### config.mk
export PLATFORM = ihp-sg13g2
export DESIGN_NAME = magnetron_scheduler
export DESIGN_NICKNAME = d
export VERILOG_FILES = /design/src/rtl/magnetron_scheduler.sv
export SDC_FILE = /design/constraint.sdc
export NUM_CORES = 1
export LEC_CHECK = 0
export BUFFER_PORTS_ARGS = -buffer_cell sg13g2_buf_4
export CORE_MARGIN = 24
export CORE_UTILIZATION = 55
export CTS_CLUSTER_SIZE = 5
export DETAILED_ROUTE_END_ITERATION = 10
export PLACE_DENSITY = 0.77
export SKIP_LAST_GASP = 1
export SYNTH_ARGS = -nofsm -noshare
export SYNTH_HDL_FRONTEND = slang
export SYNTH_SLANG_ARGS = --single-unit
### constraint.sdc
create_clock -name clk -period 2.3 [get_ports clk]
set_input_delay 0.46 -clock clk [delete_from_list [all_inputs] [get_ports clk]]
set_output_delay 0.46 -clock clk [all_outputs]
set_load 0.05 [all_outputs]
### src/rtl/magnetron_scheduler.sv
// Magnetron power-stage sequencer: filament warm-up, time-proportioned HV duty
// cycling over a 7-tick window, enforced cooldown, and door/thermal interlocks.
module magnetron_scheduler #(
    parameter int TICK_DIV     = 100,
    parameter int WARMUP_TICKS = 3,
    parameter int COOL_TICKS   = 2
) (
    input  logic       clk,
    input  logic       rst,
    input  logic       cook_req,
    input  logic       door_sensor,
    input  logic       thermal_trip,
    input  logic [2:0] power_level,
    output logic       filament_en,
    output logic       hv_en,
    output logic       fan_en,
    output logic       fault,
    output logic       tick
);

    typedef enum logic [2:0] {
        ST_OFF      = 3'd0,
        ST_WARMUP   = 3'd1,
        ST_RUN      = 3'd2,
        ST_COOLDOWN = 3'd3,
        ST_FAULT    = 3'd4
    } state_t;

    localparam int PW   = $clog2(TICK_DIV);
    localparam int TMAX = (WARMUP_TICKS > COOL_TICKS) ? WARMUP_TICKS : COOL_TICKS;
    localparam int TW   = (TMAX < 2) ? 1 : $clog2(TMAX);

    localparam logic [PW-1:0] PRE_LAST  = PW'(TICK_DIV - 1);
    localparam logic [TW-1:0] WARM_LAST = TW'(WARMUP_TICKS - 1);
    localparam logic [TW-1:0] COOL_LAST = TW'(COOL_TICKS - 1);

    state_t          state_r;
    state_t          state_nx;
    logic [PW-1:0]   pre_r;
    logic [TW-1:0]   tcnt_r;
    logic [2:0]      win_r;
    logic [2:0]      pwr_q_r;
    logic            tick_s;
    logic            filament_en_r;
    logic            fan_en_r;
    logic            fault_r;

    assign tick_s = (state_r != ST_OFF) && (pre_r == PRE_LAST);

    // Next-state selection; thermal trip outranks door/request drop everywhere.
    always_comb begin
        state_nx = state_r;
        case (state_r)
            ST_OFF: begin
                if (cook_req && !door_sensor && !thermal_trip && (power_level != 3'd0)) begin
                    state_nx = ST_WARMUP;
                end else begin
                    state_nx = ST_OFF;
                end
            end
            ST_WARMUP: begin
                if (thermal_trip) begin
                    state_nx = ST_FAULT;
                end else if (door_sensor || !cook_req) begin
                    state_nx = ST_COOLDOWN;
                end else if (tick_s && (tcnt_r == WARM_LAST)) begin
                    state_nx = ST_RUN;
                end else begin
                    state_nx = ST_WARMUP;
                end
            end
            ST_RUN: begin
                if (thermal_trip) begin
                    state_nx = ST_FAULT;
                end else if (door_sensor || !cook_req) begin
                    state_nx = ST_COOLDOWN;
                end else begin
                    state_nx = ST_RUN;
                end
            end
            ST_COOLDOWN: begin
                if (thermal_trip) begin
                    state_nx = ST_FAULT;
                end else if (tick_s && (tcnt_r == COOL_LAST)) begin
                    state_nx = ST_OFF;
                end else begin
                    state_nx = ST_COOLDOWN;
                end
            end
            ST_FAULT: begin
                // The requester must drop before the fault can be left.
                if (!thermal_trip && !cook_req) begin
                    state_nx = ST_COOLDOWN;
                end else begin
                    state_nx = ST_FAULT;
                end
            end
            default: begin
                state_nx = ST_OFF;
            end
        endcase
    end

    // State register and registered decode of the slow driver outputs.
    always_ff @(posedge clk or posedge rst) begin
        if (rst) begin
            state_r       <= ST_OFF;
            filament_en_r <= 1'b0;
            fan_en_r      <= 1'b0;
            fault_r       <= 1'b0;
        end else begin
            state_r       <= state_nx;
            filament_en_r <= (state_nx == ST_WARMUP) || (state_nx == ST_RUN);
            fan_en_r      <= (state_nx != ST_OFF);
            fault_r       <= (state_nx == ST_FAULT);
        end
    end

    // Prescaler, tick counter and duty window; all cleared on any state change.
    always_ff @(posedge clk or posedge rst) begin
        if (rst) begin
            pre_r   <= '0;
            tcnt_r  <= '0;
            win_r   <= 3'd0;
            pwr_q_r <= 3'd0;
        end else if (state_nx != state_r) begin
            pre_r  <= '0;
            tcnt_r <= '0;
            if (state_nx == ST_RUN) begin
                win_r   <= 3'd0;
                pwr_q_r <= power_level;
            end
        end else if (state_r == ST_OFF) begin
            pre_r  <= '0;
            tcnt_r <= '0;
        end else if (tick_s) begin
            pre_r <= '0;
            if ((state_r == ST_WARMUP) || (state_r == ST_COOLDOWN)) begin
                tcnt_r <= tcnt_r + 1'b1;
            end
            if (state_r == ST_RUN) begin
                // New power level is only adopted at the window boundary.
                if (win_r == 3'd6) begin
                    win_r   <= 3'd0;
                    pwr_q_r <= power_level;
                end else begin
                    win_r <= win_r + 3'd1;
                end
            end
        end else begin
            pre_r <= pre_r + 1'b1;
        end
    end

    assign hv_en       = (state_r == ST_RUN) && (win_r < pwr_q_r) && !door_sensor && !thermal_trip;
    assign filament_en = filament_en_r;
    assign fan_en      = fan_en_r;
    assign fault       = fault_r;
    assign tick        = tick_s;

endmodule

[Word level (Yosys, flattened, before mapping)]
Index checks and enable logic that the tools add are counted.
Storage, ports and cells
  input bits: 8
  bits in registers: 21
  logic and storage cells: 83
  output and inout bits: 5
Cells by class
  $add $sub $neg: 3
  multiplexer cells: 29
  eq/ne operators: 14
  order comparisons: 1
  reductions and logical operators: 28
Operators by type and width (count)
  $mux W3: 16
  $mux W7: 3
  $pmux W3 S5: 1
  $reduce_bool A3 Y1: 5
  $mux W2: 7
  $logic_and A1 B1 Y1: 10
  $eq A3 B2 Y1 const B: 3
  $eq A3 B3 Y1 const B: 3
  $add A7 B1 Y7 const B: 1
  $eq A7 B7 Y1 const B: 1
  $eq A3 B1 Y1 const B: 2
  $reduce_bool A2 Y1: 3
  $reduce_and A5 Y1: 1
  $ne A2 B2 Y1 const B: 2
  $reduce_and A4 Y1: 1
  $add A3 B1 Y3 const B: 1
  $logic_not A1 Y1: 3
  $logic_not A3 Y1: 1
  $logic_or A1 B1 Y1: 3
  $lt A3 B3 Y1: 1
  $ne A3 B3 Y1: 1
  $add A2 B1 Y2 const B: 1
  $eq A2 B1 Y1 const B: 1
  $eq A2 B2 Y1 const B: 1
  2 further kinds: 3

[Logic depth before layout (Yosys ltp)]
Gate-level depths: netlist of run 1.
  depth in word-level cells: 10
  gate-level depth with buffers: 8

[Worst setup path before layout of run 1]
OpenSTA, ideal clock, no wires.
  kind: input port to output port
  start point: input thermal_trip
  end point: output hv_en
  path slack: 681 ps
  data arrival time: 1159 ps
  stages on the path: 3
  cell sequence: nor2_1 nand2_1 nor3_1
Between the ends
  cells in the longest elaborated chain, start to end: 2
RTL lines
  start: declaration: RTL line 12  | input logic thermal_trip,
  $logic_not A1 Y1: RTL line 155  | assign hv_en = (state_r == ST_RUN) && (win_r < pwr_q_r) && !door_sensor && !thermal_trip;
  $logic_and A1 B1 Y1: RTL line 155
  end: declaration: RTL line 15  | output logic hv_en,
Every way passes these cells.

[Worst setup path in the final report of run 1]
  start point: register pre_r[0]
  end point: output tick
Between the ends
  cells in the longest elaborated chain, start to end: 2
RTL lines
  start: declaration: RTL line 39  | logic [PW-1:0] pre_r;
  start signal: assignment: RTL line 151  | pre_r <= pre_r + 1'b1;
  $eq A7 B7 Y1: RTL line 48  | assign tick_s = (state_r != ST_OFF) && (pre_r == PRE_LAST);
  $logic_and A1 B1 Y1: RTL line 48
  end: declaration: RTL line 18  | output logic tick
Every way passes these cells.

==> metrics.txt, run 1 <==
clock sink count 20; total of fill cells in the finished design 180; worst vdd rail ir drop 0.00519 V; count of vias placed by the detailed router 1029; type of the setup path with the least slack register to primary output; share of layout cells above drive strength 1 0.146; Final GP Congestion 0.477; data required time of the worst path 1.84 ns; initial antenna violation count 0; count of buffers inserted at the top-level ports 12; Slew @ Worst Pin 0.491 ns; total nets after synthesis 146; number of buffers inserted during clock tree synthesis 5; setup total negative slack 0 ns; buffers from clock root to sink, at most 2; Critical Path Source pre_r[0]$_DFF_PP0_; critical path launch point type register; antenna-violating nets left 0; Final setup violation count 0; power per cell area 439 nW/um^2; final count of pins violating max slew 0; worst hold start pre_r[0]$_DFF_PP0_; cells traversed along the worst timing path nand2_2 > nor4_1 > and2_1 > buf_4; overflow left after global routing 0; largest clock skew in the final design 0.00761 ns; endpoint class of the critical path primary output; Seq/Total Area, Yosys 0.453; area growth from synthesis to final layout 9.98%; total routed wirelength 3720 um; worst slack at placement 0.537 ns; pin count of the biggest net entering global routing 9; Starting Density 0.611; Netlist cell types 32; DRC violations left 0; RSZ-0062 raised after global routing false; launch instance of the worst register-to-register path pre_r[0]$_DFF_PP0_; number of synthesis warnings 1; global-route wire length before repair 6240 um; Overall Power 1.04 mW; register area 980 um^2; Resized Gates After CTS 0; Skew-Pair Late Insertion Delay 0.20 ns; via count of the first global-routing pass 1040; number of nets in the layout 167; Cells after Synth 138; standard cell with the maximum stage delay on the critical path sg13g2_nor4_1; result of the run complete, no violations; headroom to the max-slew limit 0.804; Std-Cell Core Area 3540 um^2; slack of the critical path 0.580 ns; min cycle time layout 1.72 ns; row cnt 15; die area 12300 um^2; area occupied by multi-input gates 1080 um^2; detailed-placement wirelength estimate 3000 um; Fin. Hold Viols 0; share of the cycle needed by the critical path after routing 0.748; post-layout util 0.672; number of violations reported at the end of detailed-routing iteration 0 147; average wire per standard cell 23.7 um; f_max 581 MHz; via density per instance 6.55; clock slew at the register clock pins of the worst setup and hold paths 0.05 ns; Antenna Cells 0; arrival time of the worst setup path 1.26 ns; number of buffers inserted by hold repair at cts 0; num ports 13; GRT Overall Usage 0.0463; slowest stage delay, CP 0.41 ns; clock root cell sg13g2_buf_2; Die Width 111 um; TritonCTS clock tree done; type of the worst min-delay path register to register; Tap Count 0; Yosys reg bits 20; critical-path maximum fanout 5; P_leak 83.7 nW; Most used DFF post-synth sg13g2_dfrbpq_1; post-CTS setup-driven buffer insertion count 0; number of maximum-capacitance constraint violations 0; Avg Synthesized Cell Area 15.7 um^2; H-tree levels 2; number of max-fanout violations in the final report 0; cell area after synthesis 2160 um^2; chip height 111 um; drt first pass iters 4
cell families after synthesis:
family / count (synthesis) / synth area share
simple gates: 68 / 0.300
compound gates: 26 / 0.127
flops: 20 / 0.453
buf+inv: 14 / 0.0478
xor+xnor: 7 / 0.0470
mux: 3 / 0.0252
layout by cell type, fill, tap and decap left out, types with 4 or more instances in the layout:
| cell type | instances |
|---|---|
| sg13g2_dfrbpq_1 | 20 |
| sg13g2_nor2_1 | 13 |
| sg13g2_buf_4 | 12 |
| sg13g2_o21ai_1 | 10 |
| sg13g2_inv_1 | 9 |
| sg13g2_nand3_1 | 8 |
| sg13g2_a21oi_1 | 8 |
| sg13g2_nand4_1 | 7 |
| sg13g2_nand2_1 | 7 |
| sg13g2_buf_1 | 7 |
| sg13g2_nand2b_1 | 6 |
| sg13g2_nor3_1 | 5 |
| sg13g2_xnor2_1 | 5 |
| sg13g2_buf_2 | 5 |
| sg13g2_and2_1 | 4 |
metrics by stage:
| step | std cells | area (um^2) | hold WS (ns) |
|---|---|---|---|
| final | 157 | 2380 | 0.332 |
| after global routing | 157 | 2380 | 0.347 |
| after CTS | 157 | 2380 | 0.335 |
| after detailed placement | 152 | 2330 | 0.320 |
| after global placement | 152 | 2330 | 0.323 |
| after floorplan | 138 | 2160 | 0.293 |
per-layer routing:
metal / wire, um / vias up / track usage / part of all wire
Metal5: 0 / - / 0 / 0
Metal2: 1900 / 466 / 0.114 / 0.51
Metal4: 129 / 0 / 0 / 0.035
Metal3: 1680 / 24 / 0.0757 / 0.45
Metal1: - / 539 / - / -
cell type report:
type | instances | area share
Clock buffer | 5 | 0.0191
Multi-Input combinational cell | 104 | 0.454
Sequential cell | 20 | 0.412
Inverter | 9 | 0.0206
Timing Repair Buffer | 19 | 0.0946
critical path: cells and delay by family (launching register included):
kind | cells | cell delay [ns]
flops | 1 | 0.24
simple gates | 3 | 0.70
buf+inv | 1 | 0.13
Yosys cell counts, types with 4 or more instances:
master           count  area share
sg13g2_nor2_1       13       0.044
sg13g2_nor3_1        5       0.021
sg13g2_nand2_1       7       0.023
sg13g2_dfrbpq_1     20        0.45
sg13g2_o21ai_1      10       0.042
sg13g2_nand4_1       7       0.035
sg13g2_and2_1        4       0.017
sg13g2_a21oi_1       8       0.034
sg13g2_nand2b_1      6       0.025
sg13g2_nand3_1       8       0.034
sg13g2_inv_1         9       0.023
sg13g2_xnor2_1       5       0.034
flip-flops by register name, summed over array words and instances, names as in the netlist:
signal       flops
pre_r            7
filament_en      1
win_r            3
tcnt_r           2
fault            1
fan_en           1
pwr_q_r          3
state_r          2
report_power, final:
part	internal (mW)	switching, mW
Clock	0.0431	0.0699
Combinational	0.128	0.189
Sequential	0.573	0.0404
final timing paths:
check | to | slack (ns) | depth (start not counted)
min in group asynchronous | pre_r[2]$_DFF_PP0_ | 0.60 | 2
max reg2reg | pre_r[5]$_DFF_PP0_ | 0.59 | 6
max | tick | 0.58 | 4
min | pre_r[0]$_DFF_PP0_ | 0.33 | 1
max in group asynchronous | tcnt_r[1]$_DFFE_PP0P_ | 1.43 | 3
min reg2reg | pre_r[0]$_DFF_PP0_ | 0.33 | 1
Note: power is estimated with default switching activity, not from simulation.
==> run 2: changes to the inputs <==
Settings changed: ABC_AREA set to 1, CORE_UTILIZATION 55 to 52.
Clock period 2.3 ns to 1.4 ns, I/O delays scaled along.
==> run 2 against run 1 <==
Compared with the run above: the flow now finishes with violations (setup timing); combinational power rose to 2.8 times the previous value; critical path depth rose by 12; synthesized cell count rose by 5.8%; clock skew rose by 0.0019 ns; count of clock-buffer cells in the layout rose by 3; sequential share of layout area fell by 4.6 points; highest routed layer unchanged; area after synthesis fell by 5.3%.
==> metrics.txt, run 2 <==
result of the run complete, but fails checks; violations in the final reports setup timing; Starting Density 0.579; combined buffer and inverter count along the critical path 4; area growth from synthesis to final layout 32.1%; type of the worst min-delay path input port to register; Skew-Pair Late Insertion Delay 0.20 ns; RSZ-0062 raised after global routing true; Final setup violation count 15; num ports 13; overflow left after global routing 0; number of maximum-capacitance constraint violations 0; via count of the first global-routing pass 1114; capture point of the worst reg-to-reg path pwr_q_r[2]$_DFFE_PP0P_; GRT Overall Usage 0.0454; number of buffers inserted during clock tree synthesis 5; post-route standard cell area excluding fillers 2710 um^2; library cell with the largest summed area after synthesis sg13g2_dfrbpq_1; Final GP Congestion 0.480; worst hold margin 0.250 ns; clock slew at the register clock pins of the worst setup and hold paths 0.07 ns; worst setup slack for register-to-register paths -0.14 ns; most frequent cell on the critical path sg13g2_nand2_2; slack of the critical path -0.145 ns; Cell Count, Final, Fillers Out 205; total of fill cells in the finished design 154; f_max 647 MHz; worst hold start power_level[2]; critical path launch point type register; Std-Cell Core Area 3540 um^2; clock root cell sg13g2_buf_2; Yosys reg bits 20; Netlist cell types 23; H-tree levels 2; die area 12300 um^2; min cycle time layout 1.54 ns; Placement Cell Area 2400 um^2; Largest Register pre_r; detailed-placement wirelength estimate 2980 um; total nets after synthesis 154; flip-flop count of the largest register after layout 7; headroom to the max-slew limit 0.903; launch instance of the worst register-to-register path pre_r[2]$_DFF_PP0_; Hold EP pwr_q_r[2]$_DFFE_PP0P_; row cnt 15; largest clock skew in the final design 0.00956 ns; most frequent cell after synthesis sg13g2_nand2_1; average wire per standard cell 20.6 um; number of nets in the layout 212; chip height 111 um; FF-to-FF path depth 16; Tap Count 0; proportion of netlist area held by the largest area contributor 0.478; Die Width 111 um; Avg Synthesized Cell Area 14.0 um^2; endpoint class of the critical path register; P_leak 70.0 nW; cells traversed along the worst timing path inv_2 > nand3_1 > nor2_2 > nand3_1 > buf_1 > nand2_1 > nand2b_1 > o21ai_1 > nand2_2 > buf_1 > nand2_2 > nand2_2 > nand2_2 > buf_1 > nand3_1 > nand2_1; initial antenna violation count 0; arrival time of the worst setup path 1.63 ns; buffers from clock root to sink, at most 2; TritonCTS clock tree done; Antenna Cells 0; top library cells by usage in the layout, fill and taps aside 41 x sg13g2_buf_1, 19 x sg13g2_nand2_1, 15 x sg13g2_nand3_1, 15 x sg13g2_inv_1, 14 x sg13g2_dfrbpq_1; total routed wirelength 4220 um; number of max-fanout violations in the final report 0; Slew @ Worst Pin 0.243 ns; final count of pins violating max slew 0; via density per instance 5.68; standard cell with the maximum stage delay on the critical path sg13g2_dfrbpq_1; instance count along the most critical hold path 3; data required time of the worst path 1.49 ns; Seq/Total Area, Yosys 0.478; top cells by area, synth sg13g2_dfrbpq_1 48%, sg13g2_nand2_1 8.9%, sg13g2_nand3_1 6.6%; largest registers pre_r (7), pwr_q_r (3), win_r (3); Cells after Synth 146; count of buffers inserted at the top-level ports 12; pin count of the biggest net entering global routing 9; share of layout cells above drive strength 1 0.302; critical-path maximum fanout 6; Top delay family on crit path simple AND/OR/NAND/NOR gates; global-route wire length before repair 6240 um; cell total after placement 180; count of vias placed by the detailed router 1164; cell area after synthesis 2050 um^2; worst slack at placement -0.112 ns; type of the setup path with the least slack register to register; register area 991 um^2; worst vdd rail ir drop 0.00958 V; area occupied by multi-input gates 1040 um^2; DRC violations left 0; antenna-violating nets left 0; slowest stage delay, CP 0.21 ns; Overall Power 2.15 mW; commonest cells in the netlist 25 x sg13g2_nand2_1, 20 x sg13g2_dfrbpq_1, 19 x sg13g2_inv_1; Fin. Hold Viols 0; Most used DFF post-synth sg13g2_dfrbpq_1; power per cell area 793 nW/um^2; share of the cycle needed by the critical path after routing 1.10; commonest non-fill, non-tap cell in the layout sg13g2_buf_1; number of violations reported at the end of detailed-routing iteration 0 116; clock sink count 20; number of synthesis warnings 1; drt first pass iters 4
==> run 2: final cells by class <==
cell class              count  area share
flip-flops and latches     20       0.366
repair buffers             52       0.176
clock buffers               8      0.0248
multi-input cells         104       0.385
inverters                  21      0.0476
==> run 2: layer usage <==
layer | routed length, um | global-route usage | part of all wire
Metal5 | 0 | 0 | 0
Metal4 | 172 | 0 | 0.041
Metal3 | 1870 | 0.0762 | 0.44
Metal2 | 2180 | 0.109 | 0.52
==> run 2: power breakdown <==
part	internal, mW	switching [mW]	total (mW)
logic	0.337	0.535	0.872
clock network	0.0951	0.129	0.224
registers	0.980	0.0693	1.05
==> run 2: what timing repair did <==
item                                    CTS  global route
setup buffers                             6            13
cloned                                    0             0
gates resized for setup                  14            18
hold buffers                              0             0
endpoints found under the setup margin   15            16
pin swaps                                10            13
==> run 2: worst max path at each step <==
stage	startpoint	to	slack (ns)	cells after the start
final	pre_r[2]$_DFF_PP0_	pwr_q_r[2]$_DFFE_PP0P_	-0.14	16
after floorplan	fault$_DFF_PP0_	pwr_q_r[2]$_DFFE_PP0P_	0.05	11
after CTS	pre_r[1]$_DFF_PP0_	pwr_q_r[0]$_DFFE_PP0P_	-0.04	12
after global placement	cook_req	pwr_q_r[2]$_DFFE_PP0P_	-0.04	13
after detailed placement	cook_req	pre_r[1]$_DFF_PP0_	-0.11	12
after global routing	pre_r[2]$_DFF_PP0_	pwr_q_r[0]$_DFFE_PP0P_	-0.26	16
==> run 2: kinds of logic (layout without fill, tap and decap cells) <==
kind of cell,after synthesis,count (layout),synth area share
flops,20,20,0.478
buf+inv,22,81,0.0611
simple gates,87,87,0.364
compound gates,11,11,0.0540
xor+xnor,6,6,0.0425
==> run 2: worst register-to-register path, stage delays in order, from the launching register on <==
cell and delay [ns]:
sg13g2_dfrbpq_1 0.21, sg13g2_inv_2 0.04, sg13g2_nand3_1 0.09, sg13g2_nor2_2 0.11, sg13g2_nand3_1 0.12, sg13g2_buf_1 0.10
sg13g2_nand2_1 0.04, sg13g2_nand2b_1 0.06, sg13g2_o21ai_1 0.13, sg13g2_nand2_2 0.09, sg13g2_buf_1 0.09, sg13g2_nand2_2 0.05
sg13g2_nand2_2 0.06, sg13g2_nand2_2 0.07, sg13g2_buf_1 0.09, sg13g2_nand3_1 0.06, sg13g2_nand2_1 0.04
==> run 2: stage by stage <==
stage                     TNS [ns]   util
final                        -1.19  0.765
after global routing         -2.88  0.765
after CTS                   -0.181  0.719
after detailed placement    -0.973  0.677
after global placement      -0.131  0.677
after floorplan                  0      -
